==> config.mk <==
export PLATFORM = ihp-sg13g2
export DESIGN_NAME = sha256_id_issuer
export DESIGN_NICKNAME = d
export VERILOG_FILES = /design/src/rtl/sha256_pkg.sv /design/src/rtl/sha256_block_out_reg.sv /design/src/rtl/sha256_id_issuer.sv
export SDC_FILE = /design/constraint.sdc
export NUM_CORES = 1
export LEC_CHECK = 0
export ABC_AREA = 1
export BUFFER_PORTS_ARGS = -buffer_cell sg13g2_buf_4
export CAP_MARGIN = 20
export CORE_MARGIN = 22
export CORE_UTILIZATION = 30
export DETAILED_ROUTE_END_ITERATION = 10
export GPL_TIMING_DRIVEN = 0
export SETUP_SLACK_MARGIN = 0.3
export SYNTH_ARGS = -nofsm -noshare
export SYNTH_HDL_FRONTEND = slang
export SYNTH_SLANG_ARGS = --single-unit
==> constraint.sdc <==
create_clock -name clk -period 14.9 [get_ports clk]
set_clock_uncertainty 0.1 [all_clocks]
set_input_delay 0.745 -clock clk [delete_from_list [all_inputs] [get_ports clk]]
set_output_delay 0.745 -clock clk [all_outputs]
set_load 0.02 [all_outputs]
==> src/rtl/sha256_pkg.sv <==
// ============================================================================
// Module  : sha256_pkg
// Purpose : Shared widths, FSM state type and block record for the SHA-256
//           front-end issuer.
// Revision: 1.0 - initial release
// ============================================================================
`default_nettype none

package sha256_pkg;

   localparam int SHA_ID_W    = 6;
   localparam int SHA_BLOCK_W = 512;
   localparam int SHA_CNT_W   = 7;
   localparam int SHA_BATCH_W = 10;

   typedef enum logic [1:0] {
      IDLE    = 2'd0,
      ID_PUSH = 2'd1,
      STREAM  = 2'd2
   } issuer_state_t;

   typedef struct packed {
      logic [SHA_BLOCK_W-1:0] data;
      logic [SHA_ID_W-1:0]    id;
      logic                   last;
   } sha_blk_t;

   // IDs are a plain modulo-64 sequence; live IDs never collide because the
   // credit limit stays below the ID space.
   function automatic logic [SHA_ID_W-1:0] sha_id_inc(input logic [SHA_ID_W-1:0] id);
      return id + SHA_ID_W'(1);
   endfunction

endpackage

`default_nettype wire

==> src/rtl/sha256_block_out_reg.sv <==
// ============================================================================
// Module  : sha256_block_out_reg
// Purpose : Single-entry valid/ready output register holding {data,id,last};
//           sustains one block per cycle when the consumer is always ready.
// Revision: 1.0 - initial release
// ============================================================================
`default_nettype none

module sha256_block_out_reg
   import sha256_pkg::*;
(
   input  logic     clk,
   input  logic     rst,
   input  logic     sync_rst,
   input  logic     in_valid_i,
   output logic     in_ready_o,
   input  sha_blk_t in_blk_i,
   output logic     out_valid_o,
   input  logic     out_ready_i,
   output sha_blk_t out_blk_o
);

   logic     valid_q;
   sha_blk_t blk_q;

   // A new block may enter when the slot is empty or is being emptied now.
   assign in_ready_o  = !valid_q || out_ready_i;
   assign out_valid_o = valid_q;
   assign out_blk_o   = blk_q;

   always_ff @(posedge clk or posedge rst) begin
      if (rst) begin
         valid_q <= 1'b0;
         blk_q   <= '0;
      end else if (sync_rst) begin
         valid_q <= 1'b0;
         blk_q   <= '0;
      end else if (in_valid_i && in_ready_o) begin
         valid_q <= 1'b1;
         blk_q   <= in_blk_i;
      end else if (out_ready_i) begin
         valid_q <= 1'b0;
      end
   end

endmodule

`default_nettype wire

==> src/rtl/sha256_id_issuer.sv <==
// ============================================================================
// Module  : sha256_id_issuer
// Purpose : Tags each message packet with a 6-bit ID, pushes the ID to the
//           validator, then streams the packet blocks to the hash engine
//           under a credit limit replenished by hash retirement.
// Revision: 1.0 - initial release
// ============================================================================
`default_nettype none

module sha256_id_issuer
   import sha256_pkg::*;
#(
   parameter int MAX_OUTSTANDING = 16,
   parameter int BATCH_LEN       = 4
)(
   input  logic                   clk,
   input  logic                   rst,
   input  logic                   en,
   input  logic                   sync_rst,
   input  logic [SHA_BLOCK_W-1:0] data_in,
   input  logic                   data_in_last,
   input  logic                   data_in_valid,
   output logic                   data_in_ready,
   output logic [SHA_BLOCK_W-1:0] data_out,
   output logic [SHA_ID_W-1:0]    data_out_id,
   output logic                   data_out_last,
   output logic                   data_out_valid,
   input  logic                   data_out_ready,
   output logic [SHA_ID_W-1:0]    id_out,
   output logic                   id_out_last,
   output logic                   id_out_valid,
   input  logic                   id_out_ready,
   input  logic                   hash_done,
   output logic [SHA_CNT_W-1:0]   status_outstanding,
   output logic                   status_err
);

   localparam logic [SHA_CNT_W-1:0]   MAX_CNT    = SHA_CNT_W'(MAX_OUTSTANDING);
   localparam logic [SHA_BATCH_W-1:0] BATCH_LAST = SHA_BATCH_W'(BATCH_LEN - 1);

   issuer_state_t         state_q;
   logic [SHA_ID_W-1:0]   id_next_q;
   logic [SHA_ID_W-1:0]   cur_id_q;
   logic [SHA_BATCH_W-1:0] batch_q;
   logic                  id_valid_q;
   logic [SHA_ID_W-1:0]   id_q;
   logic                  id_last_q;
   logic [SHA_CNT_W-1:0]  outstanding_q;
   logic [SHA_CNT_W-1:0]  outstanding_d;
   logic                  err_q;
   logic                  err_d;

   logic     id_hs;
   logic     retire;
   logic     blk_in_valid;
   logic     blk_in_ready;
   logic     blk_load;
   sha_blk_t blk_in;
   sha_blk_t blk_out;

   assign id_hs         = id_valid_q && id_out_ready;
   assign retire        = hash_done && (outstanding_q != '0);
   assign blk_in_valid  = (state_q == STREAM) && data_in_valid;
   assign data_in_ready = (state_q == STREAM) && blk_in_ready;
   assign blk_load      = data_in_valid && data_in_ready;
   assign blk_in        = {data_in, cur_id_q, data_in_last};

   sha256_block_out_reg u_out_reg (
      .clk         (clk),
      .rst         (rst),
      .sync_rst    (sync_rst),
      .in_valid_i  (blk_in_valid),
      .in_ready_o  (blk_in_ready),
      .in_blk_i    (blk_in),
      .out_valid_o (data_out_valid),
      .out_ready_i (data_out_ready),
      .out_blk_o   (blk_out)
   );

   assign data_out      = blk_out.data;
   assign data_out_id   = blk_out.id;
   assign data_out_last = blk_out.last;

   always_ff @(posedge clk or posedge rst) begin
      if (rst) begin
         state_q    <= IDLE;
         id_next_q  <= '0;
         cur_id_q   <= '0;
         batch_q    <= '0;
         id_valid_q <= 1'b0;
         id_q       <= '0;
         id_last_q  <= 1'b0;
      end else if (sync_rst) begin
         state_q    <= IDLE;
         id_next_q  <= '0;
         cur_id_q   <= '0;
         batch_q    <= '0;
         id_valid_q <= 1'b0;
         id_q       <= '0;
         id_last_q  <= 1'b0;
      end else begin
         unique case (state_q)
            IDLE: begin
               // Credit exhaustion simply stalls here; the block stays upstream.
               if (en && data_in_valid && (outstanding_q < MAX_CNT)) begin
                  cur_id_q   <= id_next_q;
                  id_q       <= id_next_q;
                  id_valid_q <= 1'b1;
                  id_last_q  <= (batch_q == BATCH_LAST);
                  state_q    <= ID_PUSH;
               end
            end
            ID_PUSH: begin
               if (id_out_ready) begin
                  id_valid_q <= 1'b0;
                  id_last_q  <= 1'b0;
                  batch_q    <= (batch_q == BATCH_LAST) ? '0 : batch_q + SHA_BATCH_W'(1);
                  state_q    <= STREAM;
               end
            end
            STREAM: begin
               if (blk_load && data_in_last) begin
                  id_next_q <= sha_id_inc(cur_id_q);
                  state_q   <= IDLE;
               end
            end
            default: state_q <= IDLE;
         endcase
      end
   end

   // A retirement with nothing in flight is dropped and flagged.
   always_comb begin
      outstanding_d = outstanding_q;
      err_d         = err_q;
      if (hash_done && (outstanding_q == '0)) begin
         err_d = 1'b1;
      end
      if (id_hs && !retire) begin
         outstanding_d = outstanding_q + SHA_CNT_W'(1);
      end else if (!id_hs && retire) begin
         outstanding_d = outstanding_q - SHA_CNT_W'(1);
      end
   end

   always_ff @(posedge clk or posedge rst) begin
      if (rst) begin
         outstanding_q <= '0;
         err_q         <= 1'b0;
      end else if (sync_rst) begin
         outstanding_q <= '0;
         err_q         <= 1'b0;
      end else begin
         outstanding_q <= outstanding_d;
         err_q         <= err_d;
      end
   end

   assign id_out             = id_q;
   assign id_out_last        = id_last_q;
   assign id_out_valid       = id_valid_q;
   assign status_outstanding = outstanding_q;
   assign status_err         = err_q;

endmodule

`default_nettype wire

==> ihp-sg13g2_excerpts/config.mk <==
# From ihp-sg13g2/config.mk (excerpt)
# The design's config.mk overrides what is set with ?=.
export DONT_USE_CELLS += \
sg13g2_lgcp_1 \
sg13g2_sighold \
sg13g2_slgcp_1 \
sg13g2_dfrbp_2
export IO_PLACER_V ?= Metal2
export IO_PLACER_H ?= Metal3
export CORE_MARGIN ?= 17.5
export PLACE_DENSITY ?= 0.65
export MIN_ROUTING_LAYER    ?= Metal2
export MAX_ROUTING_LAYER    ?= Metal5
==> ihp-sg13g2_excerpts/tech.lef <==
# From ihp-sg13g2/lef/sg13g2_tech.lef (excerpt)
LAYER Metal2
  TYPE ROUTING ;
  DIRECTION VERTICAL ;
  PITCH 0.48 ;
  WIDTH 0.20 ;
END Metal2
LAYER Metal3
  TYPE ROUTING ;
  DIRECTION HORIZONTAL ;
  PITCH 0.42 ;
  WIDTH 0.20 ;
END Metal3
LAYER Metal4
  TYPE ROUTING ;
  DIRECTION VERTICAL ;
  PITCH 0.48 ;
  WIDTH 0.20 ;
END Metal4
LAYER Metal5
  TYPE ROUTING ;
  DIRECTION HORIZONTAL ;
  PITCH 0.42 ;
  WIDTH 0.20 ;
END Metal5
# From ihp-sg13g2/lef/sg13g2_stdcell.lef (excerpt)
SITE CoreSite
  CLASS CORE ;
  SIZE 0.48 BY 3.78 ;
END CoreSite
==> ihp-sg13g2_excerpts/setRC.tcl <==
# From ihp-sg13g2/setRC.tcl (excerpt)
# Resistance in kohm and capacitance in pF, per um of wire. Final timing uses extracted values instead.
set_layer_rc -layer Metal2 -resistance 2.53519E-03 -capacitance 1.69121E-04
set_layer_rc -layer Metal3 -resistance 1.54329E-03 -capacitance 1.82832E-04
set_layer_rc -layer Metal4 -resistance 6.31424E-04 -capacitance 1.66454E-04
set_layer_rc -layer Metal5 -resistance 6.84051E-04 -capacitance 8.57431E-05
set_wire_rc -signal -resistance 2.07259E-03 -capacitance 1.73072E-04
set_wire_rc -clock -resistance 2.48603E-03 -capacitance 1.44812E-04
==> ihp-sg13g2_excerpts/cells.lib <==
/* An excerpt, not the whole library; the values are those that the flow read. It holds, for a
   selection of cell families, the type with the most instances after synthesis. It also covers part
   of the worst setup path after layout. Some of that path's arcs have their delay table, with only
   the index points near the path's slews and loads. Of an arc's conditions, only those that set its
   delay on the path are kept. Everything else is left out. */
/* ihp-sg13g2/lib/sg13g2_stdcell_typ_1p20V_25C.lib */
library (sg13g2_stdcell_typ_1p20V_25C) {
  delay_model : table_lookup;
  capacitive_load_unit (1,pf);
  leakage_power_unit : "1pW";
  time_unit : "1ns";
  voltage_unit : "1V";
  nom_temperature : 25;
  nom_voltage : 1.2;
  operating_conditions (sg13g2_stdcell_typ_1p20V_25C) {
    process : 1;
    temperature : 25;
    voltage : 1.2;
  }
  lu_table_template (TIMING_DELAY_7x7ds1) {
    variable_1 : input_net_transition;
    variable_2 : total_output_net_capacitance;
  }
  cell (sg13g2_buf_1) {
    area : 7.2576;
    pin (X) {
      direction : "output";
      function : "A";
      max_capacitance : 0.3;
      timing () {
        related_pin : "A";
        timing_sense : positive_unate;
        timing_type : combinational;
        cell_fall (TIMING_DELAY_7x7ds1) {
          index_1 ("0.0186, 0.0966");
          index_2 ("0.039, 0.0648");
          values ( \
            "0.142774, 0.200168", \
            "0.177085, 0.234525" \
          );
        }
      }
    }
    pin (A) {
      direction : "input";
      capacitance : 0.00226339;
    }
  }
  cell (sg13g2_buf_2) {
    area : 9.072;
    pin (X) {
      direction : "output";
      function : "A";
      max_capacitance : 0.6;
      timing () {
        related_pin : "A";
        timing_sense : positive_unate;
        timing_type : combinational;
        cell_fall (TIMING_DELAY_7x7ds1) {
          index_1 ("0.0186, 0.0966, 0.174");
          index_2 ("0.001, 0.0468, 0.078");
          values ( \
            "0.0610477, 0.122568, 0.157706", \
            "0.0973287, 0.160149, 0.195372", \
            "0.121182, 0.185907, 0.221283" \
          );
        }
      }
    }
    pin (A) {
      direction : "input";
      capacitance : 0.00261926;
    }
  }
  cell (sg13g2_buf_4) {
    area : 14.5152;
    pin (X) {
      direction : "output";
      function : "A";
      max_capacitance : 1.2;
      timing () {
        related_pin : "A";
        timing_sense : positive_unate;
        timing_type : combinational;
        cell_rise (TIMING_DELAY_7x7ds1) {
          index_1 ("0.0186, 0.0966, 0.174");
          index_2 ("0.001, 0.0936");
          values ( \
            "0.0708627, 0.146472", \
            "0.112562, 0.189354", \
            "0.142069, 0.221334" \
          );
        }
      }
    }
    pin (A) {
      direction : "input";
      capacitance : 0.00370215;
    }
  }
  cell (sg13g2_buf_8) {
    area : 23.5872;
    pin (X) {
      direction : "output";
      function : "A";
      max_capacitance : 2.4;
      timing () {
        related_pin : "A";
        timing_sense : positive_unate;
        timing_type : combinational;
        cell_rise (TIMING_DELAY_7x7ds1) {
          index_1 ("0.174, 0.3294, 0.6408");
          index_2 ("0.001, 0.1872, 0.312");
          values ( \
            "0.118276, 0.194256, 0.23788", \
            "0.153844, 0.234287, 0.277558", \
            "0.202884, 0.292883, 0.335451" \
          );
        }
      }
    }
    pin (A) {
      direction : "input";
      capacitance : 0.00856578;
    }
  }
  cell (sg13g2_dfrbpq_1) {
    area : 48.9888;
    cell_leakage_power : 510.516;
    pin (Q) {
      direction : "output";
      function : "IQ";
      max_capacitance : 0.3;
    }
    pin (CLK) {
      direction : "input";
      capacitance : 0.00276968;
    }
    pin (D) {
      direction : "input";
      capacitance : 0.00141962;
    }
    pin (RESET_B) {
      direction : "input";
      capacitance : 0.00508666;
    }
    ff (IQ,IQN) {
      clear : "RESET_B'";
      clocked_on : "CLK";
      next_state : "D";
    }
  }
  cell (sg13g2_inv_1) {
    area : 5.4432;
    cell_leakage_power : 63.0032;
    pin (Y) {
      direction : "output";
      function : "!(A)";
      max_capacitance : 0.3;
    }
    pin (A) {
      direction : "input";
      capacitance : 0.00286745;
    }
  }
  cell (sg13g2_nand2_1) {
    area : 7.2576;
    cell_leakage_power : 81.2456;
    pin (Y) {
      direction : "output";
      function : "!(A*B)";
      max_capacitance : 0.3;
    }
    pin (A) {
      direction : "input";
      capacitance : 0.00288593;
    }
    pin (B) {
      direction : "input";
      capacitance : 0.00297812;
    }
  }
  cell (sg13g2_nand2b_1) {
    area : 9.072;
    pin (Y) {
      direction : "output";
      function : "!(!A_N*B)";
      max_capacitance : 0.3;
      timing () {
        related_pin : "A_N";
        timing_sense : positive_unate;
        timing_type : combinational;
        cell_rise (TIMING_DELAY_7x7ds1) {
          index_1 ("0.0186, 0.0966");
          index_2 ("0.001, 0.0234, 0.039");
          values ( \
            "0.0520899, 0.117563, 0.161084", \
            "0.0854411, 0.151485, 0.195193" \
          );
        }
      }
    }
    pin (A_N) {
      direction : "input";
      capacitance : 0.00224218;
    }
    pin (B) {
      direction : "input";
      capacitance : 0.00302537;
    }
  }
  cell (sg13g2_nor2b_1) {
    area : 9.072;
    pin (Y) {
      direction : "output";
      function : "!(A+!B_N)";
      max_capacitance : 0.3;
      timing () {
        related_pin : "B_N";
        timing_sense : positive_unate;
        timing_type : combinational;
        cell_rise (TIMING_DELAY_7x7ds1) {
          index_1 ("0.0186, 0.0966, 0.174");
          index_2 ("0.001, 0.0234");
          values ( \
            "0.0718906, 0.203199", \
            "0.105429, 0.236985", \
            "0.126989, 0.258726" \
          );
        }
      }
    }
    pin (A) {
      direction : "input";
      capacitance : 0.00292348;
    }
    pin (B_N) {
      direction : "input";
      capacitance : 0.00226593;
    }
  }
  cell (sg13g2_o21ai_1) {
    area : 9.072;
    cell_leakage_power : 126.64;
    pin (Y) {
      direction : "output";
      function : "!((A1+A2)*B1)";
      max_capacitance : 0.3;
      timing () {
        related_pin : "B1";
        timing_sense : negative_unate;
        timing_type : combinational;
        when : "(!A1 * A2)";
        cell_rise (TIMING_DELAY_7x7ds1) {
          index_1 ("0.0186, 0.0966, 0.174");
          index_2 ("0.001, 0.0234, 0.039");
          values ( \
            "0.0262113, 0.103863, 0.156151", \
            "0.049992, 0.147256, 0.200681", \
            "0.0625123, 0.18345, 0.241251" \
          );
        }
      }
    }
    pin (A1) {
      direction : "input";
      capacitance : 0.00337155;
    }
    pin (A2) {
      direction : "input";
      capacitance : 0.0033406;
    }
    pin (B1) {
      direction : "input";
      capacitance : 0.00320963;
    }
  }
}
== Word level (Yosys, flattened, before mapping) ==
Index checks and enable logic that the tools add are counted.

* Add/sub/neg operators: 4
* Multipliers: 0
* Divide/modulo/power cells: 0
* $lt $le $gt $ge: 1
* Eq/ne operators: 6
* Shifts and indexed selects: 0
* Muxes and demuxes: 32
* Bitwise gates (word level): 0
* Reduce and logical (&&, ||, !) cells: 35

{| class="wikitable"
|+ Operator list
! cell !! count
|-
| 519-bit 2-to-1 mux || 2
|-
| 10-bit 2-to-1 mux || 4
|-
| 6-bit 2-to-1 mux || 6
|-
| 7-bit 2-to-1 mux || 3
|-
| 2-bit nonzero test || 8
|-
| 1-bit logical AND || 12
|-
| 10-bit by 1-bit adder with 10-bit output (second input constant) || 1
|-
| 10-bit by 2-bit == test with 1-bit output (second input constant) || 1
|-
| 1-bit 2-to-1 mux || 10
|-
| 3-bit nonzero test || 3
|-
| 2-bit 2-to-1 mux || 4
|-
| 7-bit by 1-bit adder with 7-bit output (second input constant) || 1
|-
| 7-bit zero test || 1
|-
| 7-bit by 5-bit less-than comparator with 1-bit output (second input constant) || 1
|-
| 7-bit nonzero test || 1
|-
| 7-bit by 1-bit subtractor with 7-bit output (second input constant) || 1
|-
| 6-bit by 1-bit adder with 6-bit output (second input constant) || 1
|-
| 3-bit != test (second input constant) || 2
|-
| 2-bit one-hot mux with 3 select lines || 1
|-
| 2-bit AND reduction || 3
|-
| 3-bit AND reduction || 2
|-
| 1-bit one-hot mux with 2 select lines || 2
|-
| 1-bit zero test || 3
|-
| 3-bit by 2-bit != test with 1-bit output (second input constant) || 1
|-
| 4 further kinds || 4
|}

* Bits in registers: 554
* Latch bits: 0
* Bits in writable memories: 0
* ROM bits: 0
* Bits of input ports: 521
* Output and inout port bits: 537
* Logic and storage cells: 90
* Memories: 0

== Depth between registers and ports, before layout ==
* Word-level depth: 8
* Mapped depth: 18
* Mapped depth without buffers: 18

== Hierarchy ==
From an unflattened synthesis, not the netlist that was laid out.

* Cell total of the unflattened synthesis: 2603
* Area total of the unflattened synthesis: 48395.5 um^2

{| class="wikitable"
|+ Modules (own cells, without submodules)
! module !! times used !! cells each !! area an instance (um^2) !! sequential area each (um^2)
|-
| sha256_block_out_reg || 1 || 2374 || 45120.5 || 25474.2
|-
| sha256_id_issuer || 1 || 229 || 3275.0 || 1665.6
|}

== Worst setup path before layout ==
OpenSTA, ideal clock, no wires.

* Kind: input port to flip-flop
* Start point: input port data_out_ready
* End point: register u_out_reg.blk_q (netlist bit u_out_reg.out_blk_o[185])
* Library setup time: 0.122 ns
* Data arrival time: 1.715 ns
* Required time: 14.678 ns
* Setup slack: 12.963 ns
* Cell stages on the path: 10
* Buffers on the path: 5
* Cell sequence: nand2b_1 -> nor2b_1 -> nand2_1 -> buf_2 -> nand2_1 -> buf_2 -> buf_4 -> buf_2 -> buf_4 -> o21ai_1

* Word-level cells in the longest chain between the ends: 3

{| class="wikitable"
|+ Ends and longest elaborated chain
! element !! line !! text
|-
| start, declared || sha256_id_issuer.sv:28 || <nowiki>input logic data_out_ready,</nowiki>
|-
| 1-bit logical OR || sha256_block_out_reg.sv:27 || <nowiki>assign in_ready_o = !valid_q || out_ready_i;</nowiki>
|-
| 1-bit logical AND || sha256_block_out_reg.sv:38 || <nowiki>end else if (in_valid_i && in_ready_o) begin</nowiki>
|-
| 2-bit nonzero test (no line) || - ||
|-
| end signal, assigned || sha256_block_out_reg.sv:40 || <nowiki>blk_q <= in_blk_i;</nowiki>
|-
| end, declared || sha256_block_out_reg.sv:24 || <nowiki>sha_blk_t blk_q;</nowiki>
|}

No other way between the ends.
A chain may end at the register's enable or synchronous reset.

== Worst setup path after layout ==
* Start point: input port data_out_ready
* End point: register u_out_reg.blk_q (netlist bit u_out_reg.out_blk_o[102])

Same word-level chain as after synthesis.

== Use of the excerpt's cells after synthesis ==
{| class="wikitable"
|+ Cells by type
! cell type !! count !! area (um^2)
|-
| dfrbpq_1 || 554 || 27139.8
|-
| nand2_1 || 547 || 3969.9
|-
| inv_1 || 545 || 2966.5
|-
| o21ai_1 || 544 || 4935.2
|-
| buf_2 || 105 || 952.6
|-
| buf_4 || 11 || 159.7
|-
| buf_8 || 7 || 165.1
|-
| buf_1 || 4 || 29.0
|-
| nand2b_1 || 2 || 18.1
|-
| nor2b_1 || 2 || 18.1
|-
| other types (21) || 112 || 1152.1
|-
| total || 2433 || 41506.1
|}

== Cell delays on the worst setup path of the routed design ==
Loads are pin plus wire capacitance. Wire resistance can move a delay away from a plain table lookup.

* Kind: input port to flip-flop
* Arrival at the input port: 0.7450 ns

{| class="wikitable"
|+ Arcs
! cell type !! timing arc !! edge in and out !! wire delay to the input (ns) !! input transition (ns) !! fanout !! load (pF) !! arc delay (ns)
|-
| buf_4 || A to X || rise to rise || 0.0002 || 0.0004 || 1 || 0.0034 || 0.0630
|-
| nand2b_1 || A_N to Y || rise to rise || 0.0000 || 0.0206 || 2 || 0.0090 || 0.0761
|-
| nor2b_1 || B_N to Y || rise to rise || 0.0001 || 0.0509 || 2 || 0.0092 || 0.1341
|-
| nand2_1 || A to Y || rise to fall || 0.0001 || 0.1022 || 1 || 0.0051 || 0.0750
|-
| buf_2 || A to X || fall to fall || 0.0000 || 0.0541 || 3 || 0.0162 || 0.0980
|-
| buf_1 || A to X || fall to fall || 0.0002 || 0.0375 || 8 || 0.0452 || 0.1644
|-
| nor2_2 || B to Y || fall to rise || 0.0009 || 0.1443 || 2 || 0.0084 || 0.0886
|-
| buf_4 || A to X || rise to rise || 0.0000 || 0.0709 || 2 || 0.0479 || 0.1365
|-
| buf_1 || A to X || rise to rise || 0.0004 || 0.0634 || 8 || 0.1289 || 0.4258
|-
| buf_8 || A to X || rise to rise || 0.0007 || 0.5251 || 3 || 0.0463 || 0.2053
|-
| buf_1 || A to X || rise to rise || 0.0001 || 0.0548 || 8 || 0.0974 || 0.3345
|-
| buf_2 || A to X || rise to rise || 0.0057 || 0.3991 || 3 || 0.0327 || 0.2179
|-
| buf_1 || A to X || rise to rise || 0.0001 || 0.0848 || 8 || 0.0470 || 0.2095
|-
| nand2_1 || A to Y || rise to fall || 0.0004 || 0.1962 || 1 || 0.0040 || 0.0871
|-
| o21ai_1 || B1 to Y || fall to rise || 0.0000 || 0.0637 || 1 || 0.0068 || 0.0631
|}

* Data arrival time: 3.1331 ns
* Required time: 14.9948 ns
* Setup slack: 11.8616 ns

==> flow_summary.toml <==
[clocking]
cts_made_buffers = 87
clock_sinks = 554
insertion_delay_ns = 0.34
root_buffer = "buf_16"
clock_path_buffers = 3
htreeDepth = 4
cts_setup_buffers = 0
path_clk_slew_ns = 0.02
cts_resized = 0
cts_tree = "done"
cts_hold_buf = 0

[critical_path]
crit_chain = "buf_4, nand2b_1, nor2b_1, nand2_1, buf_2, buf_1, nor2_2, buf_4, buf_1, buf_8, buf_1, buf_2, buf_1, nand2_1, o21ai_1"
critical_path_class = "in2reg"
cp_common_cell = "buf_1"
slowest_stage = "buf_1"
startpoint_type = "input port"
cp_max_fo = 8
cp.arrival_ns = 3.13
crit_family = "buffers and inverters"
slowest_delay_ns = 0.43
cp-end-kind = "register"
path_buf_inv = 9
required_ns = 14.99

[job]
max-cap-violations = 0

[sta]
relSlewSlack_pct = 79.1
setup_tns_ns = 0
period_needed_ns = 3.04
tightestPinTransition_ns = 0.525
final-hold-violation-count = 0
rsz0062_at_grt = "false"
max_freq_mhz = 329
maxSlewViolCount = 0
drv_fanout = 1
finalSetupViolations = 0
holdWs_ns = 0.188
fin_crit_sh_pct = 20.4

[floorplanning]
die-area_sq_um = 173000
start_util_pct = 30.2
ios = 1058
die_x_microns = 416
taps = 0
core_sq_um = 138000
row_count = 98
die_y_microns = 416

[final_layout]
utilization_pct = 45.7
nFillCells = 7992
design_area_sq_um = 62800
drive_gt1_share_pct = 34.6
layout_common_cells = "buf_4, dfrbpq_1, nand2_1, inv_1, o21ai_1"
final_common_cell = "buf_4"
finalNetCount = 4315
syn2layout_area_growth_pct = 51.4
antenna_cells = 0

[pwr]
ir_drop_uv = 1190
power_frac_comb_pct = 10.4
intPower_uw = 3270
switching_share_pct = 18.3
switchingPower_uw = 735
p_leak_uw = 5.24
clkPwrFrac_pct = 35.9
p_seq_share_pct = 53.7
powerDensity_nw_per_um2 = 63.8

[drt]
drc = 0
wl_microns = 149000
drtIter0Drc = 1271
vias = 21200
vias_per_cell = 5.59
antenna_left = 0
dr.pass1.iters = 4
routedWlPerCell_microns = 39.1

[synth]
syn-num-nets = 2954
synth_area_leaders = "dfrbpq_1, o21ai_1, nand2_1"
synth_area_sq_um = 41500
synth_top_area_share_pct = 65.4
syn_avg_cell_area_sq_um = 17.1
synth_top_cell_by_area = "dfrbpq_1"
ys_dominant_reg_cell = "dfrbpq_1"
ys_seq_area_share_pct = 65.4
ys_warn_count = 1
ys_types = 31
ys_ff_latch = 554
netlist_instances = 2433

[placement]
finalWeightedCongestion = 0.660
place_area_sq_um = 58400
dpl.hpwl_microns = 126000
place.port_buffers = 1055

[global_routing]
overflow = 0
track_usage_pct = 10.7
antenna_found_initial = 1
grt_pass1_vias = 22000
grt_first_pass_wirelength_microns = 199000
grt_max_degree = 17

[run_status]
status = "complete, but fails checks"
violations = "fanout limit"

[min_path]
holdCritPathClass = "reg2reg"
==> synthesized netlist by cell type, types with 2 or more instances <==
cell type    n
a21oi_1      7
a21oi_2      2
a22oi_1      2
buf_1        4
buf_2      105
buf_4       11
buf_8        7
dfrbpq_1   554
inv_1      545
inv_2        4
inv_4        5
nand2_1    547
nand2_2     13
nand2b_1     2
nand3_1     20
nand3b_1     3
nor2_1      17
nor2_2      10
nor2b_1      2
nor2b_2      4
nor3_1      13
nor4_1       2
o21ai_1    544
xnor2_1      2
xor2_1       2
==> power by group through the flow <==
stage               clock network (uW)  registers [uW]  logic (uW)
floorplan                            0            2260         136
global placement                     0            2250         394
detailed placement                   0            2170         419
CTS                               1440            2150         421
global route                      1500            2150         451
finish                            1440            2150         417
==> sequential cells by signal, indices dropped and copies added, names as in the netlist <==
name / cells
id_out: 6
batch_q: 10
u_out_reg.out_blk_o: 519
status_outstanding: 7
id_next_q: 6
u_out_reg.out_valid_o: 1
status_err: 1
state_q: 2
id_out_valid: 1
id_out_last: 1
==> cell type report <==
type                            instances  area [sq um]  share of cell area [%]
Buffer                                128          1350                    2.15
Inverter                              555          3070                    4.88
Clock buffer                           98          4450                    7.07
Multi-Input combinational cell       1196          9950                    15.8
Timing Repair Buffer                 1272         16900                    26.9
Sequential cell                       554         27100                    43.2
==> worst min-delay path: cells and delay by family (launching register included) <==
kind,cells,cell delay (ns)
flip-flops,1,0.18
AO/OA/AOI/OAI,1,0.05
AND/OR/NAND/NOR,1,0.03
==> logic make-up (layout without fill, tap and decap cells) <==
logic type / after synthesis / in the layout / synth area share, %
buffers and inverters: 683 / 2053 / 10.6
and+or+nand+nor: 637 / 637 / 11.7
AOI/OAI and AO/OA: 555 / 555 / 12.2
DFF: 554 / 554 / 65.4
xor gates and xnor gates: 4 / 4 / 0.140
==> per-layer routing <==
metal / part of all wire [%] / global-route usage [%] / wire length [microns] / up-vias
Metal1: - / - / - / 10600
Metal4: 2.6 / 0.185 / 3870 / 0
Metal2: 50 / 25.3 / 74900 / 10300
Metal5: 0 / 0 / 0 / -
Metal3: 47 / 18.1 / 69800 / 394
==> through the flow <==
stage	worst slack, ns	std cells	power [uW]
global placement	0.101	3488	2650
CTS	11.84	3803	4010
finish	11.86	3803	4010
detailed placement	11.41	3705	2590
floorplan	4.55	2433	2390
global route	11.66	3803	4100
==> final timing paths <==
| check | cells past startpoint | slack [ns] | to | from |
|---|---|---|---|---|
| min in group asynchronous | 4 | 1.04 | u_out_reg.out_blk_o[235]$_DFFE_PP0P_ | rst |
| min | 2 | 0.19 | status_err$_DFFE_PP0P_ | status_err$_DFFE_PP0P_ |
| max in group asynchronous | 8 | 12.78 | u_out_reg.out_blk_o[76]$_DFFE_PP0P_ | rst |
| min reg2reg | 2 | 0.19 | status_err$_DFFE_PP0P_ | status_err$_DFFE_PP0P_ |
| max reg2reg | 15 | 12.03 | u_out_reg.out_blk_o[102]$_DFFE_PP0P_ | state_q[1]$_DFFE_PP0P_ |
| max | 15 | 11.86 | u_out_reg.out_blk_o[102]$_DFFE_PP0P_ | data_out_ready |
Power figures use the tool's default switching activity.
